`config.mk`:
```
export PLATFORM = asap7
export DESIGN_NAME = uart_echo_checker_sync_fifo
export DESIGN_NICKNAME = d
export VERILOG_FILES = /design/src/rtl/uart_echo_checker_sync_fifo.sv
export SDC_FILE = /design/constraint.sdc
export NUM_CORES = 1
export LEC_CHECK = 0
export ABC_AREA = 1
export BUFFER_PORTS_ARGS = -buffer_cell BUFx2_ASAP7_75t_R
export CORE_MARGIN = 1.5
export CORE_UTILIZATION = 40
export CORNER = TC
export DETAILED_ROUTE_END_ITERATION = 10
export SETUP_SLACK_MARGIN = 30.0
export SYNTH_ARGS = -nofsm -noshare
export SYNTH_HDL_FRONTEND = slang
export SYNTH_SLANG_ARGS = --single-unit
```
`constraint.sdc`:
```
# times in ps, capacitances in fF
create_clock -name clk -period 350 [get_ports clk]
set_input_delay 35 -clock clk [delete_from_list [all_inputs] [get_ports clk]]
set_output_delay 35 -clock clk [all_outputs]
set_load 2 [all_outputs]
```
`src/rtl/uart_echo_checker_sync_fifo.sv`:
```
// Synchronous FIFO holding the bytes still awaiting their echo.
// DEPTH must be a power of two (>=2); push and pop may occur in the same cycle.
module uart_echo_checker_sync_fifo #(
  parameter int unsigned WIDTH = 8,
  parameter int unsigned DEPTH = 4
) (
  input  logic             clk,
  input  logic             rst,
  input  logic             clear,
  input  logic             push,
  input  logic [WIDTH-1:0] wdata,
  input  logic             pop,
  output logic [WIDTH-1:0] rdata,
  output logic             full,
  output logic             empty
);

  localparam int unsigned AW = $clog2(DEPTH);

  logic [WIDTH-1:0] mem_q [DEPTH];
  logic [AW-1:0]    wr_ptr_q, rd_ptr_q;
  logic [AW:0]      count_q;
  logic             do_push, do_pop;

  assign full    = (count_q == (AW+1)'(DEPTH));
  assign empty   = (count_q == '0);
  assign do_push = push && !full;
  assign do_pop  = pop && !empty;
  assign rdata   = mem_q[rd_ptr_q];

  // NOTE: storage is not reset; only pointers and count need a defined value.
  always_ff @(posedge clk) begin
    if (do_push) mem_q[wr_ptr_q] <= wdata;
  end

  // NOTE: state registers use non-blocking assignments so every flop samples pre-edge values.
  always_ff @(posedge clk or posedge rst) begin
    if (rst) begin
      wr_ptr_q <= '0;
      rd_ptr_q <= '0;
      count_q  <= '0;
    end else if (clear) begin
      wr_ptr_q <= '0;
      rd_ptr_q <= '0;
      count_q  <= '0;
    end else begin
      if (do_push) wr_ptr_q <= wr_ptr_q + 1'b1;
      if (do_pop)  rd_ptr_q <= rd_ptr_q + 1'b1;
      case ({do_push, do_pop})
        2'b10:   count_q <= count_q + 1'b1;
        2'b01:   count_q <= count_q - 1'b1;
        default: count_q <= count_q;
      endcase
    end
  end

endmodule

```
==> impl_metrics.csv, run 1 <==
group,metric,value,unit
status,status,"completed",
timing,finalHoldViolations,0,
route,drc,0,
timing,finalCritPeriodShare,87.6,%
timing,timing.setup.tns,0,ps
floorplanning,dieArea,128,um2
clock_network,clkSinkCount,39,
route,postRouteAntennaNets,0,
timing,fin_crit,307,ps
grt,grt_pass1_wl,751,um
placement,dp.final_hpwl,319,um
clock_network,htreeDepth,2,
cells_and_area,area_growth,16.6,%
placement,place_congestion,0.520,
timing,fin_worst_skew,4.60,ps
worst_hold_path,min_path_cells,2,
critical_path,ff2ff_path_depth,5,
route,drt_pass1_iterations,2,
placement,dpl.cell_count,288,
route,drt_wl_total,458,um
cells_and_area,final_cell_mix,"AO21x1, NAND2x1, BUFx2",
critical_path,rrSetupSlack,73,ps
power_and_ir_drop,p_per_area,17800,nW/um2
grt,grt_max_degree,19,
timing,rsz0062_at_grt,"no",
cells_and_area,final_common_cell,"AO21x1",
power_and_ir_drop,p_leak,25.2,nW
critical_path,slowest_delay,60,ps
cells_and_area,drive_gt1_share,34.8,%
critical_path,crit_fanout,11,
floorplanning,num_rows,30,
clock_network,clk_latency,54,ps
critical_path,startpoint_type,"flip-flop",
critical_path,critical-path-top-delay-family,"buffers and inverters",
critical_path,critical_path.most_common_cell,"AO21x1",
run,drv_cap,0,
worst_hold_path,hold_path.class,"primary input to flip-flop",
floorplanning,core_area,66.9,um2
grt,use_m4,1.93,%
cells_and_area,finish.instance_area,32.1,um2
critical_path,path_class,"flip-flop to primary output",
timing,setup_viol,0,
logic_synthesis,netlist_instances,205,
route,avgViaCountPerCell,5.69,
route,drt-initial-drc-count,10,
logic_synthesis,synth_area_per_cell,0.134,um2
clock_network,clk_pin_slew,37,ps
logic_synthesis,ys_warn_count,1,
worst_hold_path,holdPathEnd,"mem_q[3][7]$_DFFE_PP_",
clock_network,cts_setup_buffers,0,
clock_network,cts-root-buf,"BUFx2",
grt,grtUsagem2,9.90,%
critical_path,end_kind,"primary output",
cells_and_area,utilization,48.0,%
route,via_count,1730,
grt,gr-total-overflow,0,
placement,placed_area,30.5,um2
timing,relSlewSlack,57.1,%
worst_hold_path,hp-start,"wdata[7]",
critical_path,arrival,272,ps
clock_network,cts_buffer_depth,2,
critical_path,r2r-end,"mem_q[2][1]$_DFFE_PP_",
floorplanning,ioPinCount,23,
timing,worst_slew_pin_slew,137,ps
critical_path,crit_chain,"BUFx3 -> INVx1 -> AO21x1 -> AO21x1 -> NAND2x1 -> BUFx2",
critical_path,rr_startpoint,"count_q[0]$_DFFE_PP0P_",
cells_and_area,nets,256,
logic_synthesis,synth.distinct_cells,25,
logic_synthesis,yosysSeqAreaShare,43.5,%
timing,maxSlewViolCount,0,
critical_path,path_buf_inv,3,
clock_network,cts_buffers,5,
critical_path,critPathRequiredTime,315,ps
logic_synthesis,mappedNetlistArea,27.5,um2
logic_synthesis,ys_ff_latch,39,
floorplanning,die_h,11.3,um
grt,track_usage,4.71,%
critical_path,worst_path_max_delay_cell,"DFFASRHQNx1",
route,avgRoutedWirePerCell,1.51,um
floorplanning,initial_core_util,41.1,%
grt,gr-usage-m3,9.45,%
cells_and_area,fillers,387,
clock_network,cts_tree,"built",
grt,grt_pass1_vias,1708,
power_and_ir_drop,irDropWorstVdd,0.00401,V
cells_and_area,diodes,0,
timing,fmax,3.26,GHz
placement,io_buffers,22,
floorplanning,die_x,11.3,um
grt,busiest_layer,"M2",
cells_and_area,final-instance-count-excl-fill,304,
==> layer usage <==
metal	part of all wire, %	wire (um)
M7	0	0
M2	44	200
M6	0	0
M3	47	215
M5	3.9	18
M4	5.0	23
==> worst max path at each step <==
stage                                 start               endpoint  depth (start not counted)
floorplan            count_q[0]$_DFFE_PP0P_  mem_q[3][0]$_DFFE_PP_                          7
global placement     count_q[0]$_DFFE_PP0P_  mem_q[2][6]$_DFFE_PP_                          5
detailed placement   count_q[1]$_DFFE_PP0P_  mem_q[2][3]$_DFFE_PP_                          5
CTS                 rd_ptr_q[1]$_DFFE_PP0P_               rdata[4]                          6
global route        rd_ptr_q[1]$_DFFE_PP0P_               rdata[4]                          6
finish              rd_ptr_q[1]$_DFFE_PP0P_               rdata[4]                          6
==> worst register-to-register path: stages (launching register included) <==
cell,delay (ps)
DFFASRHQNx1,76
NAND2x2,26
OAI21x1,25
OR3x1,84
NAND2x1,29
OA21x2,25
==> cell families (layout without fill, tap and decap cells) <==
family | count (synthesis) | count (layout) | share of synthesized area (%)
AO/OA/AOI/OAI | 75 | 75 | 26.2
buffers and inverters | 21 | 54 | 6.25
flip-flops | 39 | 39 | 43.5
other | 1 | 7 | 0.159
AND/OR/NAND/NOR | 69 | 69 | 23.9
==> stage by stage <==
stage          setup WS (ps)  power (mW)  hold WS, ps
6_report                43.3       0.570         3.42
5_1_grt                 30.5       0.592        0.753
4_1_cts                 39.2       0.574       0.0555
3_5_place_dp            73.4       0.479         49.8
3_3_place_gp            75.0       0.479         50.9
2_1_floorplan           83.5       0.441         28.6
==> area by class of cell <==
class	count	area (um2)	share of cell area, %
multi-input cells	144	13.8	42.9
flip-flops and latches	39	12.0	37.3
repair buffers	36	2.77	8.63
well taps	60	1.75	5.45
clock buffers	8	1.04	3.22
inverters	10	0.481	1.50
tie cells	7	0.306	0.954
==> timing repair <==
action	in CTS	in global routing
endpoints found under the hold margin	8	18
hold buffers	2	6
gates resized for setup	0	1
endpoints found under the setup margin	0	1
==> flip-flops by register name, summed over array words and instances, names as in the netlist <==
name and flops:
mem_q 32, rd_ptr_q 2, count_q 3, wr_ptr_q 2
==> Yosys cell counts <==
| library cell | instances | area share, % |
|---|---|---|
| AO21x1 | 41 | 13 |
| NAND2x1 | 38 | 12 |
| DFFHQNx1 | 32 | 34 |
| OA21x2 | 25 | 9.3 |
| NOR2x1 | 11 | 3.5 |
| INVx1 | 8 | 1.3 |
| DFFASRHQNx1 | 7 | 9.6 |
| BUFx2 | 4 | 1.1 |
| NAND2x2 | 4 | 2.1 |
| OAI21x1 | 4 | 1.7 |
| OR3x1 | 4 | 1.3 |
| AND3x1 | 3 | 0.95 |
| AOI21x1 | 3 | 1.3 |
| BUFx3 | 3 | 0.95 |
| BUFx6f | 3 | 1.6 |
| NOR2x2 | 3 | 1.6 |
| AND2x2 | 2 | 0.64 |
| AND2x4 | 2 | 1.1 |
| INVx2 | 2 | 0.42 |
| AND4x1 | 1 | 0.37 |
| AO21x2 | 1 | 0.37 |
| BUFx12f | 1 | 0.95 |
| OAI22x1 | 1 | 0.53 |
| OR2x2 | 1 | 0.32 |
| TIEHIx1 | 1 | 0.16 |
==> report_power, final <==
part	internal [mW]	leakage (nW)	switching, mW
Combinational	0.124	15.5	0.104
Sequential	0.209	8.33	0.0348
Clock	0.0531	1.33	0.0445
Total	0.387	25.2	0.184
(Power assumes the default switching activity.)
==> run 2: changes to the inputs <==
--- a/config.mk
+++ b/config.mk
@@ -7,10 +7,13 @@
 export LEC_CHECK = 0
 export ABC_AREA = 1
 export BUFFER_PORTS_ARGS = -buffer_cell BUFx2_ASAP7_75t_R
-export CORE_MARGIN = 1.5
+export CELL_PAD_IN_SITES_DETAIL_PLACEMENT = 1
+export CELL_PAD_IN_SITES_GLOBAL_PLACEMENT = 1
+export CORE_MARGIN = 1
 export CORE_UTILIZATION = 40
 export CORNER = TC
 export DETAILED_ROUTE_END_ITERATION = 10
+export PLACE_DENSITY_LB_ADDON = 0.1
 export SETUP_SLACK_MARGIN = 30.0
 export SYNTH_ARGS = -nofsm -noshare
 export SYNTH_HDL_FRONTEND = slang
==> run 2 against run 1 <==
Net effect: sequential power rose by 2%; utilization fell by 0.13 points; worst setup slack improved by 7.1 ps; sequential cell count did not move; clock power rose by 4%; clock skew fell by 0.58 ps; non-clock buffer count fell by 1; critical endpoint unchanged.
==> impl_metrics.csv, run 2 (same netlist as run 1, synthesis figures left out) <==
group,metric,value,unit
cells_and_area,final_cell_mix,"AO21x1, NAND2x1, BUFx2",
cells_and_area,drive_gt1_share,35.0,%
route,via_count,1855,
critical_path,arrival,265,ps
power_and_ir_drop,combPwrFrac,38.9,%
critical_path,path_buf_inv,3,
floorplanning,ioPinCount,23,
clock_network,cts_tree,"built",
timing,finalHoldViolations,0,
route,drt_pass1_iterations,2,
status,status,"completed",
critical_path,critical-path-top-delay-family,"buffers and inverters",
power_and_ir_drop,p_per_area,17900,nW/um2
floorplanning,die_x,10.3,um
cells_and_area,area_growth,16.3,%
power_and_ir_drop,p_leak,25.1,nW
floorplanning,num_rows,30,
critical_path,worst_path_max_delay_cell,"DFFASRHQNx1",
critical_path,crit_fanout,11,
route,drt_wl_total,512,um
cells_and_area,nets,255,
power_and_ir_drop,switchingPower,0.187,mW
critical_path,critPathRequiredTime,315,ps
floorplanning,core_area,66.9,um2
run,drv_cap,0,
cells_and_area,reg_top3,"mem_q (32), count_q (3)",
timing,finalCritPeriodShare,85.6,%
timing,fin_crit,300,ps
timing,relSlewSlack,57.9,%
clock_network,cts-root-buf,"BUFx2",
critical_path,slowest_delay,60,ps
grt,busiest_layer,"M2",
route,postRouteAntennaNets,0,
critical_path,end_kind,"primary output",
placement,place_congestion,0.507,
critical_path,startpoint_type,"flip-flop",
timing,rsz0062_at_grt,"no",
clock_network,cts_setup_buffers,0,
floorplanning,dieArea,106,um2
grt,grt_pass1_wl,843,um
power_and_ir_drop,netSwitchingFraction,32.6,%
placement,dpl.cell_count,287,
timing,worst_slew_pin_slew,135,ps
grt,track_usage,6.17,%
power_and_ir_drop,power_frac_seq,43.3,%
clock_network,clkSinkCount,39,
timing,setup_viol,0,
clock_network,cts_buffer_depth,2,
route,avgViaCountPerCell,6.12,
grt,gr-usage-m3,11.9,%
timing,fin_worst_skew,4.02,ps
power_and_ir_drop,irDropWorstVdd,0.00306,V
floorplanning,die_h,10.3,um
clock_network,clk_pin_slew,35,ps
timing,fmax,3.34,GHz
grt,grt_max_degree,19,
cells_and_area,regMostFlops,"mem_q",
clock_network,clk_latency,53,ps
power_and_ir_drop,p_clk_share,17.8,%
route,avgRoutedWirePerCell,1.69,um
grt,gr-total-overflow,0,
clock_network,htreeDepth,2,
floorplanning,initial_core_util,41.1,%
critical_path,crit_chain,"BUFx3 -> INVx2 -> AO21x1 -> AO21x1 -> NAND2x1 -> BUFx2",
critical_path,path_class,"flip-flop to primary output",
cells_and_area,final-instance-count-excl-fill,303,
grt,grtUsagem2,13.9,%
grt,grt_pass1_vias,1825,
placement,dp.final_hpwl,367,um
critical_path,critical_path.most_common_cell,"AO21x1",
cells_and_area,largest_reg_flops,32,
power_and_ir_drop,intPower,0.387,mW
timing,maxSlewViolCount,0,
timing,timing.setup.tns,0,ps
clock_network,cts_buffers,5,
cells_and_area,diodes,0,
route,drc,0,
grt,use_m4,2.13,%
cells_and_area,final_common_cell,"AO21x1",
placement,io_buffers,22,
route,drt-initial-drc-count,16,
worst_hold_path,hold_path.class,"primary input to flip-flop",
## run 2: cell count changes in the layout (fill, tap and decap cells not counted), sizes merged
cell	delta
BUF	-1
## run 2: timing repair
item	CTS	global route
endpoints found under the setup margin	0	8
hold buffers	8	0
endpoints found under the hold margin	27	0
resized for setup	0	2
## run 2: final timing paths
kind                                    startpoint  slack [ps]                       to  cells past startpoint
setup / recovery           rd_ptr_q[1]$_DFFE_PP0P_          50                 rdata[4]                      6
hold / removal                            wdata[2]           3    mem_q[1][2]$_DFFE_PP_                      2
setup reg to reg            count_q[0]$_DFFE_PP0P_          51    mem_q[2][3]$_DFFE_PP_                      5
hold reg to reg              mem_q[3][4]$_DFFE_PP_          63    mem_q[3][4]$_DFFE_PP_                      2
max in group asynchronous                      rst         324  rd_ptr_q[1]$_DFFE_PP0P_                      3
min in group asynchronous                      rst           4   count_q[2]$_DFFE_PP0P_                      3
## run 2: power by group through the flow
stage               logic, mW  clock network, mW  registers, mW
global route            0.235              0.107          0.252
detailed placement      0.223                  0          0.255
floorplan               0.190                  0          0.251
finish                  0.223              0.102          0.249
CTS                     0.225              0.104          0.249
global placement        0.220                  0          0.254
## run 2: stage by stage
step	utilization, %	power, mW	hold slack [ps]	cell area, um2	setup WS, ps
2_1_floorplan	-	0.441	28.6	27.8	83.5
3_3_place_gp	45.3	0.474	49.8	30.3	58.9
3_5_place_dp	45.3	0.479	50.5	30.3	51.3
4_1_cts	47.8	0.579	0.225	32.0	32.2
5_1_grt	47.8	0.595	0.0278	32.0	34.8
6_report	47.8	0.575	2.59	32.0	50.4
## run 2: cell type report
cell class | instances | area [um2]
Clock buffer | 8 | 1.08
Fill cell | 457 | 34.9
Inverter | 10 | 0.496
Multi-Input combinational cell | 144 | 13.8
Sequential cell | 39 | 12.0
Tap cell | 60 | 1.75
Tie cell | 7 | 0.306
Timing Repair Buffer | 35 | 2.62
## run 2: worst register-to-register path, delay by kind of cell, from the launching register on
kind | cells | stage delay [ps]
AND/OR/NAND/NOR | 3 | 144
flip-flops | 1 | 93
AO/OA/AOI/OAI | 2 | 52
## run 2: per-layer routing
| layer | share of wire [%] | routed length (um) |
|---|---|---|
| M7 | 0 | 0 |
| M6 | 0 | 0 |
| M2 | 43 | 222 |
| M3 | 47 | 241 |
| M4 | 5.7 | 29 |
| M5 | 3.5 | 18 |
==> run 3: changes to the inputs <==
==> constraint.sdc (replaced) <==
# times in ps, capacitances in fF
create_clock -name clk -period 310 [get_ports clk]
set_input_delay 31 -clock clk [delete_from_list [all_inputs] [get_ports clk]]
set_output_delay 31 -clock clk [all_outputs]
set_load 0.5 [all_outputs]
==> run 3 against run 2 <==
Net effect: critical path depth unchanged; utilization increased by 2.5 points; register-to-register slack got worse by 14 ps; combinational power increased by 25%; highest routed layer unchanged.
==> impl_metrics.csv, run 3 (same netlist as run 1, synthesis figures left out) <==
group,metric,value,unit
timing,fin_worst_skew,4.57,ps
power_and_ir_drop,power.total,0.668,mW
critical_path,arrival,250,ps
route,via_count,1959,
floorplanning,dieArea,106,um2
cells_and_area,reg_top3,"mem_q (32), count_q (3)",
power_and_ir_drop,p_clk_share,16.6,%
power_and_ir_drop,p_leak,27.7,nW
cells_and_area,area_growth,22.4,%
critical_path,worst_path_max_delay_cell,"DFFASRHQNx1",
cells_and_area,drive_gt1_share,39.7,%
clock_network,cts_buffers,5,
grt,gr-total-overflow,0,
floorplanning,ioPinCount,23,
grt,grt_max_degree,18,
route,postRouteAntennaNets,0,
placement,placed_area,30.4,um2
route,avgRoutedWirePerCell,1.83,um
status,status,"completed",
route,drt_pass1_iterations,2,
grt,grt_pass1_vias,1925,
run,drv_cap,0,
clock_network,htreeDepth,2,
power_and_ir_drop,power_frac_seq,41.8,%
cells_and_area,final_cell_mix,"AO21x1, NAND2x1, BUFx2",
clock_network,clk_pin_slew,37,ps
timing,relSlewSlack,72.1,%
floorplanning,num_rows,30,
timing,fin_crit,281,ps
timing,worst_slew_pin_slew,89.3,ps
cells_and_area,regMostFlops,"mem_q",
route,drt_wl_total,590,um
power_and_ir_drop,netSwitchingFraction,31.8,%
clock_network,clkSinkCount,39,
clock_network,clk_latency,53,ps
cells_and_area,final_common_cell,"AO21x1",
clock_network,cts_tree,"built",
timing,fmax,3.55,GHz
critical_path,crit_fanout,7,
power_and_ir_drop,switchingPower,0.212,mW
timing,setup_viol,0,
power_and_ir_drop,intPower,0.456,mW
power_and_ir_drop,combPwrFrac,41.7,%
cells_and_area,multiInputGateArea,13.8,um2
floorplanning,die_x,10.3,um
floorplanning,core_area,66.9,um2
timing,timing.setup.tns,0,ps
floorplanning,die_h,10.3,um
power_and_ir_drop,irDropWorstVdd,0.00344,V
worst_hold_path,hold_path.class,"primary input to flip-flop",
critical_path,path_class,"flip-flop to primary output",
power_and_ir_drop,p_per_area,19800,nW/um2
clock_network,cts-root-buf,"BUFx2",
critical_path,slowest_delay,67,ps
grt,grt_pass1_wl,927,um
cells_and_area,nets,274,
timing,finalCritPeriodShare,90.8,%
critical_path,critPathRequiredTime,279,ps
timing,hold-worst-slack,9.79,ps
route,drt-initial-drc-count,38,
critical_path,end_kind,"primary output",
critical_path,crit_chain,"BUFx6f -> BUFx6f -> AO21x1 -> AO21x1 -> NAND2x1 -> BUFx2",
route,avgViaCountPerCell,6.08,
cells_and_area,fillers,471,
cells_and_area,largest_reg_flops,32,
cells_and_area,regArea,12.0,um2
placement,dp.final_hpwl,385,um
timing,maxSlewViolCount,0,
placement,place_congestion,0.523,
cells_and_area,diodes,0,
placement,io_buffers,22,
route,drc,0,
critical_path,startpoint_type,"flip-flop",
clock_network,cts_buffer_depth,2,
cells_and_area,finish.instance_area,33.7,um2
timing,rsz0062_at_grt,"yes",
timing,finalHoldViolations,0,
floorplanning,initial_core_util,41.1,%
grt,track_usage,6.80,%
[run 3: worst paths after layout]
path	start	endpoint	slack, ps	cells past startpoint
setup / recovery	rd_ptr_q[0]$_DFFE_PP0P_	rdata[4]	29	6
max in group asynchronous	rst	rd_ptr_q[1]$_DFFE_PP0P_	272	4
hold / removal	push	wr_ptr_q[0]$_DFFE_PP0P_	10	4
setup reg to reg	count_q[1]$_DFFE_PP0P_	wr_ptr_q[1]$_DFFE_PP0P_	37	5
min in group asynchronous	rst	count_q[1]$_DFFE_PP0P_	16	4
hold reg to reg	mem_q[3][6]$_DFFE_PP_	mem_q[3][6]$_DFFE_PP_	64	2
[run 3: power groups by stage]
stage	clock network (mW)	registers, mW	logic, mW
4_1_cts	0.111	0.280	0.262
3_5_place_dp	0	0.287	0.244
3_3_place_gp	0	0.286	0.239
2_1_floorplan	0	0.283	0.203
6_report	0.111	0.279	0.278
5_1_grt	0.116	0.282	0.293
[run 3: per-stage QoR]
stage	worst slack, ps	util [%]	cells
floorplan	43.5	-	211
global placement	40.7	45.4	288
detailed placement	33.1	45.4	288
CTS	27.4	49.1	313
global route	19.0	50.3	322
finish	28.5	50.3	322
[run 3: worst max-delay path, delay by kind of cell, from the launching register on]
kind / cells / cell delay [ps]
flip-flops: 1 / 67
AND/OR/NAND/NOR: 1 / 15
buffers and inverters: 3 / 65
AO/OA/AOI/OAI: 2 / 46
[run 3: routing by layer]
layer | vias up | track usage, % | routed length [um] | part of all wire, %
M3 | 58 | 13.4 | 290 | 49
M5 | 0 | 1.91 | 14 | 2.4
M7 | - | 0 | 0 | 0
M4 | 17 | 1.98 | 26 | 4.4
M6 | 0 | 0 | 0 | 0
M1 | 782 | - | - | -
M2 | 1102 | 15.8 | 259 | 44
[run 3: layout make-up]
class	count	area share, %
multi-input combinational	144	40.9
clock buffer	8	3.07
timing repair inverter	1	0.173
tie	7	0.909
timing repair buffer	53	12.7
sequential	39	35.6
tap	60	5.19
inverter	10	1.51
[run 3: timing repair]
action                     in CTS  in global routing
gates cloned                    0                  2
pin swaps                       0                  2
hold buffers                   11                  0
setup buffers                   6                  7
gates resized for setup         5                  3
hold endpoints to repair       40                  0
setup endpoints to repair      10                 13
